## config.mk

```make
export PLATFORM = asap7
export DESIGN_NAME = ram_stream_reader_flat
export DESIGN_NICKNAME = d
export VERILOG_FILES = /design/src/rtl/ram_stream_reader_if.sv /design/src/rtl/ram_stream_reader.sv /design/src/flat_wrapper.sv
export SDC_FILE = /design/constraint.sdc
export NUM_CORES = 1
export LEC_CHECK = 0
export BUFFER_PORTS_ARGS = -buffer_cell BUFx2_ASAP7_75t_R
export CORE_ASPECT_RATIO = 0.9
export CORE_MARGIN = 1
export CORE_UTILIZATION = 50
export CORNER = TC
export DETAILED_ROUTE_END_ITERATION = 16
export PLACE_DENSITY = 0.77
export SETUP_SLACK_MARGIN = 15.0
export SYNTH_ARGS = -nofsm -noshare
export SYNTH_HDL_FRONTEND = slang
export SYNTH_SLANG_ARGS = --single-unit
export TNS_END_PERCENT = 30
```

## constraint.sdc

```tcl
# times in ps, capacitances in fF
create_clock -name CLK -period 270 [get_ports CLK]
set_input_delay 0 -clock CLK [delete_from_list [all_inputs] [get_ports CLK]]
set_output_delay 0 -clock CLK [all_outputs]
set_load 2 [all_outputs]
```

## src/rtl/ram_stream_reader_if.sv

```systemverilog
// rtl/ram_stream_reader_if.sv - RAM read port and output beat stream of ram_stream_reader
interface ram_stream_reader_if #(
  parameter int ADDRESS_WIDTH = 13,
  parameter int DATA_WIDTH    = 64
);
  logic [ADDRESS_WIDTH-1:0] address_RD;
  logic [DATA_WIDTH-1:0]    ram_data;
  logic [DATA_WIDTH/2-1:0]  TX_DATA;
  logic                     TX_VALID;
  logic                     TX_READY;
  logic                     TX_LAST;

  modport master (
    output address_RD,
    input  ram_data,
    output TX_DATA,
    output TX_VALID,
    output TX_LAST,
    input  TX_READY
  );

  modport slave (
    input  address_RD,
    output ram_data,
    input  TX_DATA,
    input  TX_VALID,
    input  TX_LAST,
    output TX_READY
  );
endinterface

```

## src/rtl/ram_stream_reader.sv

```systemverilog
// rtl/ram_stream_reader.sv - streams RAM words as two half-width beats (low half first)
// Optional trailing checksum beat: define RAM_STREAM_READER_CHECKSUM_EN.
module ram_stream_reader #(
  parameter int ADDRESS_WIDTH = 13,
  parameter int DATA_WIDTH    = 64
) (
  input  logic                     CLK,
  input  logic                     RST_N,
  input  logic                     START,
  input  logic [ADDRESS_WIDTH-1:0] BASE_ADDR,
  input  logic [ADDRESS_WIDTH-1:0] WORD_COUNT,
  output logic                     BUSY,
  output logic                     DONE,
  ram_stream_reader_if.master      bus
);
  localparam int HALF = DATA_WIDTH / 2;

  typedef enum logic [2:0] {
    IDLE,
    FETCH,
    SEND_LO,
    SEND_HI,
`ifdef RAM_STREAM_READER_CHECKSUM_EN
    SEND_SUM,
`endif
    FINISH
  } state_t;

  state_t                   state_q;
  logic [ADDRESS_WIDTH-1:0] addr_q;
  logic [ADDRESS_WIDTH-1:0] remain_q;
  logic [DATA_WIDTH-1:0]    word_q;
  logic [HALF-1:0]          tx_data_q;
  logic                     tx_valid_q;
  logic                     tx_last_q;
  logic                     busy_q;
  logic                     done_q;

  logic [ADDRESS_WIDTH-1:0] addr_d;
  logic [ADDRESS_WIDTH-1:0] remain_d;
  logic                     last_word;

  assign addr_d    = addr_q + ADDRESS_WIDTH'(1);
  assign remain_d  = remain_q - ADDRESS_WIDTH'(1);
  assign last_word = (remain_q == ADDRESS_WIDTH'(1));

`ifdef RAM_STREAM_READER_CHECKSUM_EN
  logic [HALF-1:0] sum_q;
  logic [HALF-1:0] sum_d;

  // The beat being handshaken is always the one held in tx_data_q.
  assign sum_d = sum_q + tx_data_q;
`endif

  always_ff @(posedge CLK or negedge RST_N) begin
    if (!RST_N) begin
      state_q    <= IDLE;
      addr_q     <= '0;
      remain_q   <= '0;
      word_q     <= '0;
      tx_data_q  <= '0;
      tx_valid_q <= 1'b0;
      tx_last_q  <= 1'b0;
      busy_q     <= 1'b0;
      done_q     <= 1'b0;
`ifdef RAM_STREAM_READER_CHECKSUM_EN
      sum_q      <= '0;
`endif
    end else begin
      done_q <= 1'b0;
      case (state_q)
        IDLE: begin
          if (START) begin
            busy_q <= 1'b1;
`ifdef RAM_STREAM_READER_CHECKSUM_EN
            sum_q  <= '0;
`endif
            if (WORD_COUNT != '0) begin
              remain_q <= WORD_COUNT;
              addr_q   <= BASE_ADDR;
              state_q  <= FETCH;
            end else begin
              done_q  <= 1'b1;
              state_q <= FINISH;
            end
          end
        end

        // RAM sampled address_RD on the falling edge, so its data is valid now.
        FETCH: begin
          word_q     <= bus.ram_data;
          tx_data_q  <= bus.ram_data[HALF-1:0];
          tx_valid_q <= 1'b1;
          tx_last_q  <= 1'b0;
          state_q    <= SEND_LO;
        end

        SEND_LO: begin
          if (bus.TX_READY) begin
`ifdef RAM_STREAM_READER_CHECKSUM_EN
            sum_q     <= sum_d;
`else
            tx_last_q <= last_word;
`endif
            tx_data_q <= word_q[DATA_WIDTH-1:HALF];
            state_q   <= SEND_HI;
          end
        end

        SEND_HI: begin
          if (bus.TX_READY) begin
            if (!last_word) begin
`ifdef RAM_STREAM_READER_CHECKSUM_EN
              sum_q    <= sum_d;
`endif
              addr_q     <= addr_d;
              remain_q   <= remain_d;
              tx_valid_q <= 1'b0;
              state_q    <= FETCH;
            end else begin
`ifdef RAM_STREAM_READER_CHECKSUM_EN
              tx_data_q <= sum_d;
              tx_last_q <= 1'b1;
              state_q   <= SEND_SUM;
`else
              tx_valid_q <= 1'b0;
              tx_last_q  <= 1'b0;
              done_q     <= 1'b1;
              state_q    <= FINISH;
`endif
            end
          end
        end

`ifdef RAM_STREAM_READER_CHECKSUM_EN
        SEND_SUM: begin
          if (bus.TX_READY) begin
            tx_valid_q <= 1'b0;
            tx_last_q  <= 1'b0;
            done_q     <= 1'b1;
            state_q    <= FINISH;
          end
        end
`endif

        FINISH: begin
          busy_q  <= 1'b0;
          state_q <= IDLE;
        end

        default: state_q <= IDLE;
      endcase
    end
  end

  assign bus.address_RD = addr_q;
  assign bus.TX_DATA    = tx_data_q;
  assign bus.TX_VALID   = tx_valid_q;
  assign bus.TX_LAST    = tx_last_q;
  assign BUSY           = busy_q;
  assign DONE           = done_q;
endmodule
```

## src/flat_wrapper.sv

```systemverilog
// flat-port wrapper written by rule: the top's interface ports become plain ports
module ram_stream_reader_flat 
#(
  parameter int ADDRESS_WIDTH = 13,
  parameter int DATA_WIDTH    = 64
)
  (CLK, RST_N, START, BASE_ADDR, WORD_COUNT, BUSY, DONE, bus_address_RD, bus_ram_data, bus_TX_DATA, bus_TX_VALID, bus_TX_LAST, bus_TX_READY);
  ram_stream_reader_if #(.ADDRESS_WIDTH(ADDRESS_WIDTH), .DATA_WIDTH(DATA_WIDTH)) bus_i ();
  input  logic CLK;
  input  logic RST_N;
  input  logic START;
  input  logic [ADDRESS_WIDTH-1:0] BASE_ADDR;
  input  logic [ADDRESS_WIDTH-1:0] WORD_COUNT;
  output logic BUSY;
  output logic DONE;
  output wire logic [$bits(bus_i.address_RD)-1:0] bus_address_RD;
  input wire logic [$bits(bus_i.ram_data)-1:0] bus_ram_data;
  output wire logic [$bits(bus_i.TX_DATA)-1:0] bus_TX_DATA;
  output wire logic [$bits(bus_i.TX_VALID)-1:0] bus_TX_VALID;
  output wire logic [$bits(bus_i.TX_LAST)-1:0] bus_TX_LAST;
  input wire logic [$bits(bus_i.TX_READY)-1:0] bus_TX_READY;
  assign bus_address_RD = bus_i.address_RD;
  assign bus_i.ram_data = bus_ram_data;
  assign bus_TX_DATA = bus_i.TX_DATA;
  assign bus_TX_VALID = bus_i.TX_VALID;
  assign bus_TX_LAST = bus_i.TX_LAST;
  assign bus_i.TX_READY = bus_TX_READY;
  ram_stream_reader #(.ADDRESS_WIDTH(ADDRESS_WIDTH), .DATA_WIDTH(DATA_WIDTH)) u_core (.CLK(CLK), .RST_N(RST_N), .START(START), .BASE_ADDR(BASE_ADDR), .WORD_COUNT(WORD_COUNT), .BUSY(BUSY), .DONE(DONE), .bus(bus_i));
endmodule
```

## Yosys cells after proc, flatten, opt, wreduce, memory -nomap -nowiden

Cells that the tools add are included.

| cells by class | value |
|---|---|
| bitwise logic cells | 0 |
| muxes and demuxes | 31 |
| $lt $le $gt $ge | 0 |
| add/sub/neg operators | 2 |
| multipliers | 0 |
| reduce and logical (&&, ||, !) cells | 13 |
| equality and inequality tests | 11 |
| shift-type cells | 0 |
| div/mod/pow operators | 0 |

Operators with widths:

| cell | count |
|---|---|
| two-way mux 13 bit | 8 |
| one-hot mux 32 bit (2 select lines) | 1 |
| one-hot mux 13 bit (2 select lines) | 2 |
| two-way mux 32 bit | 1 |
| two-way mux 3 bit | 5 |
| adder 13 x 1 -> 13 bit (second input constant) | 1 |
| == test 13 x 1 -> 1 bit (second input constant) | 1 |
| nonzero test 13 bit | 1 |
| subtractor 13 x 1 -> 13 bit (second input constant) | 1 |
| one-hot mux 3 bit (4 select lines) | 1 |
| two-way mux 1 bit | 9 |
| inequality test 2 bit (second input constant) | 4 |
| nonzero test 2 bit | 4 |
| == test 3 x 2 -> 1 bit (second input constant) | 2 |
| one-hot mux 1 bit (2 select lines) | 3 |
| AND reduction 2 bit | 3 |
| AND reduction 5 bit | 1 |
| inequality test 2 x 1 -> 1 bit (second input constant) | 2 |
| AND reduction 4 bit | 1 |
| == test 3 x 1 -> 1 bit (second input constant) | 1 |
| == test 3 bit (second input constant) | 1 |
| zero test 3 bit | 1 |
| one-hot mux 1 bit (3 select lines) | 1 |
| AND reduction 3 bit | 1 |
| nonzero test 3 bit | 1 |

| storage, ports and cells | value |
|---|---|
| output and inout port bits | 49 |
| memories kept | 0 |
| bits of input ports | 94 |
| ROM bits | 0 |
| bits in writable memories | 0 |
| bits in latches | 0 |
| word-level logic and storage cells | 66 |
| flip-flop bits (word level) | 129 |

## Longest topological paths before layout

| logic depth | value |
|---|---|
| depth after elaboration | 4 |
| depth in mapped cells | 8 |
| depth with buffers taken out | 5 |

## Least setup slack after synthesis

OpenSTA, ideal clock, no wires.

| timing path | value |
|---|---|
| path kind | register -> register |
| start point | register u_core.state_q[2] |
| end point | register u_core.remain_q[7] |
| path slack | -35.1 ps |
| clock period less this slack | 305.1 ps |
| stages on the path, launching flop included | 9 |
| data required time | 241.4 ps |
| library setup time | 28.6 ps |
| arrival | 276.5 ps |
| buffers on the path | 3 |
| cells stage by stage | DFFASRHQNx1 INVx1 OR3x1 BUFx3 OA33x2 BUFx6f BUFx6f OA211x2 OAI22x1 |

| on the way | value |
|---|---|
| word-level cells in the longest chain between the ends | 3 |
| elaborated cells on any way between the ends | 9 |
| those cells by class | eq/ne: 5; mux: 1; reduce/logical: 3 |

RTL lines:

| item | RTL line | RTL |
|---|---|---|
| from (decl) | ram_stream_reader.sv:29 | `state_t state_q;` |
| from (signal assigned) | ram_stream_reader.sv:57 | `state_q <= IDLE;` |
| from (signal assigned) | ram_stream_reader.sv:81 | `state_q <= FETCH;` |
| from (signal assigned) | ram_stream_reader.sv:84 | `state_q <= FINISH;` |
| == test 3 x 2 -> 1 bit or zero test 3 bit (tied branches) | ram_stream_reader.sv:71 | `case (state_q)` |
| inequality test 2 bit (no line) (tied with other cells) | n/a |  |
| AND reduction 5 bit (no line) | n/a |  |
| to (signal assigned) | ram_stream_reader.sv:117 | `remain_q <= remain_d;` |
| to (decl) | ram_stream_reader.sv:31 | `logic [ADDRESS_WIDTH-1:0] remain_q;` |

Several ways; a longest one is shown, not always the timed one.
A chain may end at the register's enable or synchronous reset.

## Worst setup path in the final report

| timing path | value |
|---|---|
| start point | register u_core.state_q[2] |
| end point | register u_core.addr_q[4], in the netlist u_core.bus.address_RD[4] |

| on the way | value |
|---|---|
| word-level cells in the longest chain between the ends | 3 |
| elaborated cells on any way between the ends | 9 |
| those cells by class | eq/ne: 5; mux: 1; reduce/logical: 3 |

RTL lines:

| item | RTL line | RTL |
|---|---|---|
| == test 3 x 2 -> 1 bit or zero test 3 bit (tied branches) | ram_stream_reader.sv:71 |  |
| inequality test 2 bit (no line) (tied with other cells) | n/a |  |
| AND reduction 5 bit (no line) | n/a |  |
| to (signal assigned) | ram_stream_reader.sv:116 | `addr_q <= addr_d;` |
| to (decl) | ram_stream_reader.sv:30 | `logic [ADDRESS_WIDTH-1:0] addr_q;` |

Several ways; a longest one is shown, not always the timed one.

==> qor.yml <==
min_path_type: "in -> reg"
outcome: "finished, violations left"
drc: 0
cts_tree: "done"
root_buffer: "BUFx4"
clk_latency_ps: 70
wl_m2_um: 706
yosysSeqAreaShare_pct: 47.4
fin_worst_skew_ps: 7.01
ys_warn_count: 1
fin_nets: 1197
syn_area_um2: 77.6
start_kind: "flip-flop"
gp_congestion: 0.593
port_buffers: 142
hold_ws_ps: 1.95
grt_pass1_wl_um: 3350
hold_violations: 0
p_total_mw: 2.78
clk_pin_slew_worst_paths_ps: 33
die-area_um2: 209
cp.arrival_ps: 331
failed_checks: "setup timing"
io_pins: 143
utilization_pct: 81.1
fmax_mhz: 3550
first_iter_violations: 206
min_path_cells: 6
cts_buffers: 9
final_max_slew_viol_count: 0
wl_um: 2370
path_class: "reg -> reg"
cp_max_fo: 11
final_common_cell: "BUFx2"
cts.htree.levels: 3
reg2reg_to: "u_core.bus.address_RD[4]$_DFFE_PN0P_"
grt.overflow.total: 0
grt_max_degree: 40
critPathCaptureType: "flip-flop"
m4_length_um: 293
required_ps: 319
rsz0062_at_grt: "true"
fin_ws_ps: -12.0
core-area_um2: 152
irDropWorstVdd_mv: 10.4
routed.top_layer: "M5"
cts_buffer_depth: 2
dr.pass1.iters: 4
grt_pass1_vias: 7074
numClockSinks: 97
grtUsageTotal_pct: 12.2
tightest_slew_ps: 187
wl_m3_um: 1260
vias: 8020
crit_end: "u_core.bus.address_RD[4]$_DFFE_PN0P_"
avgSynthCellArea_um2: 0.144
syn_to_final_growth_pct: 58.4
hpwl_um: 1350
ys_ff_latch: 97
r2r-start: "u_core.state_q[2]$_DFFE_PN0P_"
power_per_cell_area_mw_per_mm2: 22600
die_h_um: 13.8
antenna_left: 0
start_util_pct: 51.2
final_cell_mix: "BUFx2 (411), DFFASRHQNx1 (97), TIEHIx1 (97)"
via_per_inst: 6.72
drive_gt1_share_pct: 54.3
antennaDiodeCount: 0
cp-startpoint: "u_core.state_q[2]$_DFFE_PN0P_"
fin_crit_sh_pct: 104
row_count: 43
fin_tns_setup_ps: -300
fin_area_um2: 123
slew_headroom_pct: 41.6
syn_inst: 539
post_drt_wl_per_cell_um: 1.98
ys_types: 27
leakagePower_nw: 91.7
die_w_um: 15.1
period_minus_slack_ps: 282
cap_violations: 0
setup_viol: 53
worstRegToRegCells: 6
rrSetupSlack_ps: -12
post_dp_cell_area_um2: 99.0
==> sequential cells by signal, summed over array words and instances, names as in the netlist <==
signal	flops
u_core.BUSY	1
u_core.DONE	1
u_core.bus.TX_DATA	32
u_core.bus.TX_LAST	1
u_core.bus.TX_VALID	1
u_core.bus.address_RD	13
u_core.remain_q	13
u_core.state_q	3
u_core.word_q	32
==> cells by family (layout without fill, tap and decap cells) <==
kind of cell,Yosys count,in the layout,synth area share (%)
AO/OA/AOI/OAI,191,191,28.0
buffers and inverters,106,579,7.83
flip-flops,97,97,47.4
other,1,97,0.0563
AND/OR/NAND/NOR,144,144,16.8
==> cells in the mapped netlist (all sizes together) <==
master,instances,area share [%]
DFFASRHQN,97,47
INV,65,3.7
AO21,49,5.5
OA211,49,7.4
AOI21,43,6.5
NAND2,42,4.7
BUF,41,4.2
NOR2,37,4.2
AND3,25,2.8
OAI22,14,2.6
OR4,11,1.4
AND2,10,1.1
AO32,8,1.2
OA22,8,1.5
AOI22,7,1.3
OA21,7,0.92
AND4,5,0.66
OR3,5,0.56
AND5,4,0.60
OAI21,4,0.60
OR2,3,0.34
OR5,2,0.30
AO31,1,0.30
OA33,1,0.19
TIEHI,1,0.056
==> what timing repair did <==
action / 4_1_cts / 5_1_grt
setup endpoints to repair: 85 / 93
endpoints found under the hold margin: 134 / 49
pin swaps: 18 / 8
hold buffers: 187 / 83
setup buffers: 9 / 0
resized for setup: 22 / 3
cloned: 3 / 0
==> report_power, final <==
part,switching (mW),internal (mW)
Combinational,0.845,0.811
Sequential,0.149,0.726
Clock,0.162,0.0866
Total,1.16,1.62
==> metrics by stage <==
| stage | setup slack, ps | cells |
|---|---|---|
| 2_1_floorplan | -31.0 | 635 |
| 3_3_place_gp | -9.92 | 896 |
| 3_5_place_dp | -13.6 | 896 |
| 4_1_cts | -7.65 | 1111 |
| 5_1_grt | -16.2 | 1194 |
| 6_report | -12.0 | 1194 |
==> worst max-delay path: stages, from the launching register on <==
cell,delay (ps)
DFFASRHQNx1,80
INVx2,14
OR3x1,35
OA33x2,53
BUFx6f,28
OA211x2,38
OAI22x1,14
==> layer usage <==
metal | GRT usage (%) | vias to the layer above
M1 | - | 2913
M2 | 26.8 | 4267
M3 | 25.3 | 729
M4 | 2.63 | 111
M5 | 4.76 | 0
M6 | 0 | 0
M7 | 0 | -
==> final cells by class <==
class | instances | area [um2]
Timing Repair Buffer | 498 | 39.0
Sequential cell | 97 | 36.8
Multi-Input combinational cell | 335 | 35.7
Fill cell | 585 | 28.7
Tie cell | 97 | 4.24
Inverter | 65 | 2.86
Tap cell | 86 | 2.51
Clock buffer | 10 | 1.09
Clock inverter | 6 | 0.773
==> worst min-delay path by stage <==
| stage | startpoint | end |
|---|---|---|
| finish | bus_ram_data[3] | u_core.bus.TX_DATA[3]$_DFFE_PN0P_ |
| global route | bus_ram_data[8] | u_core.bus.TX_DATA[8]$_DFFE_PN0P_ |
| CTS | bus_TX_READY | u_core.bus.TX_DATA[2]$_DFFE_PN0P_ |
| detailed placement | RST_N | u_core.bus.address_RD[9]$_DFFE_PN0P_ |
| global placement | RST_N | u_core.bus.address_RD[10]$_DFFE_PN0P_ |
| floorplan | RST_N | u_core.BUSY$_DFFE_PN0P_ |
Power figures use the tool's default switching activity.
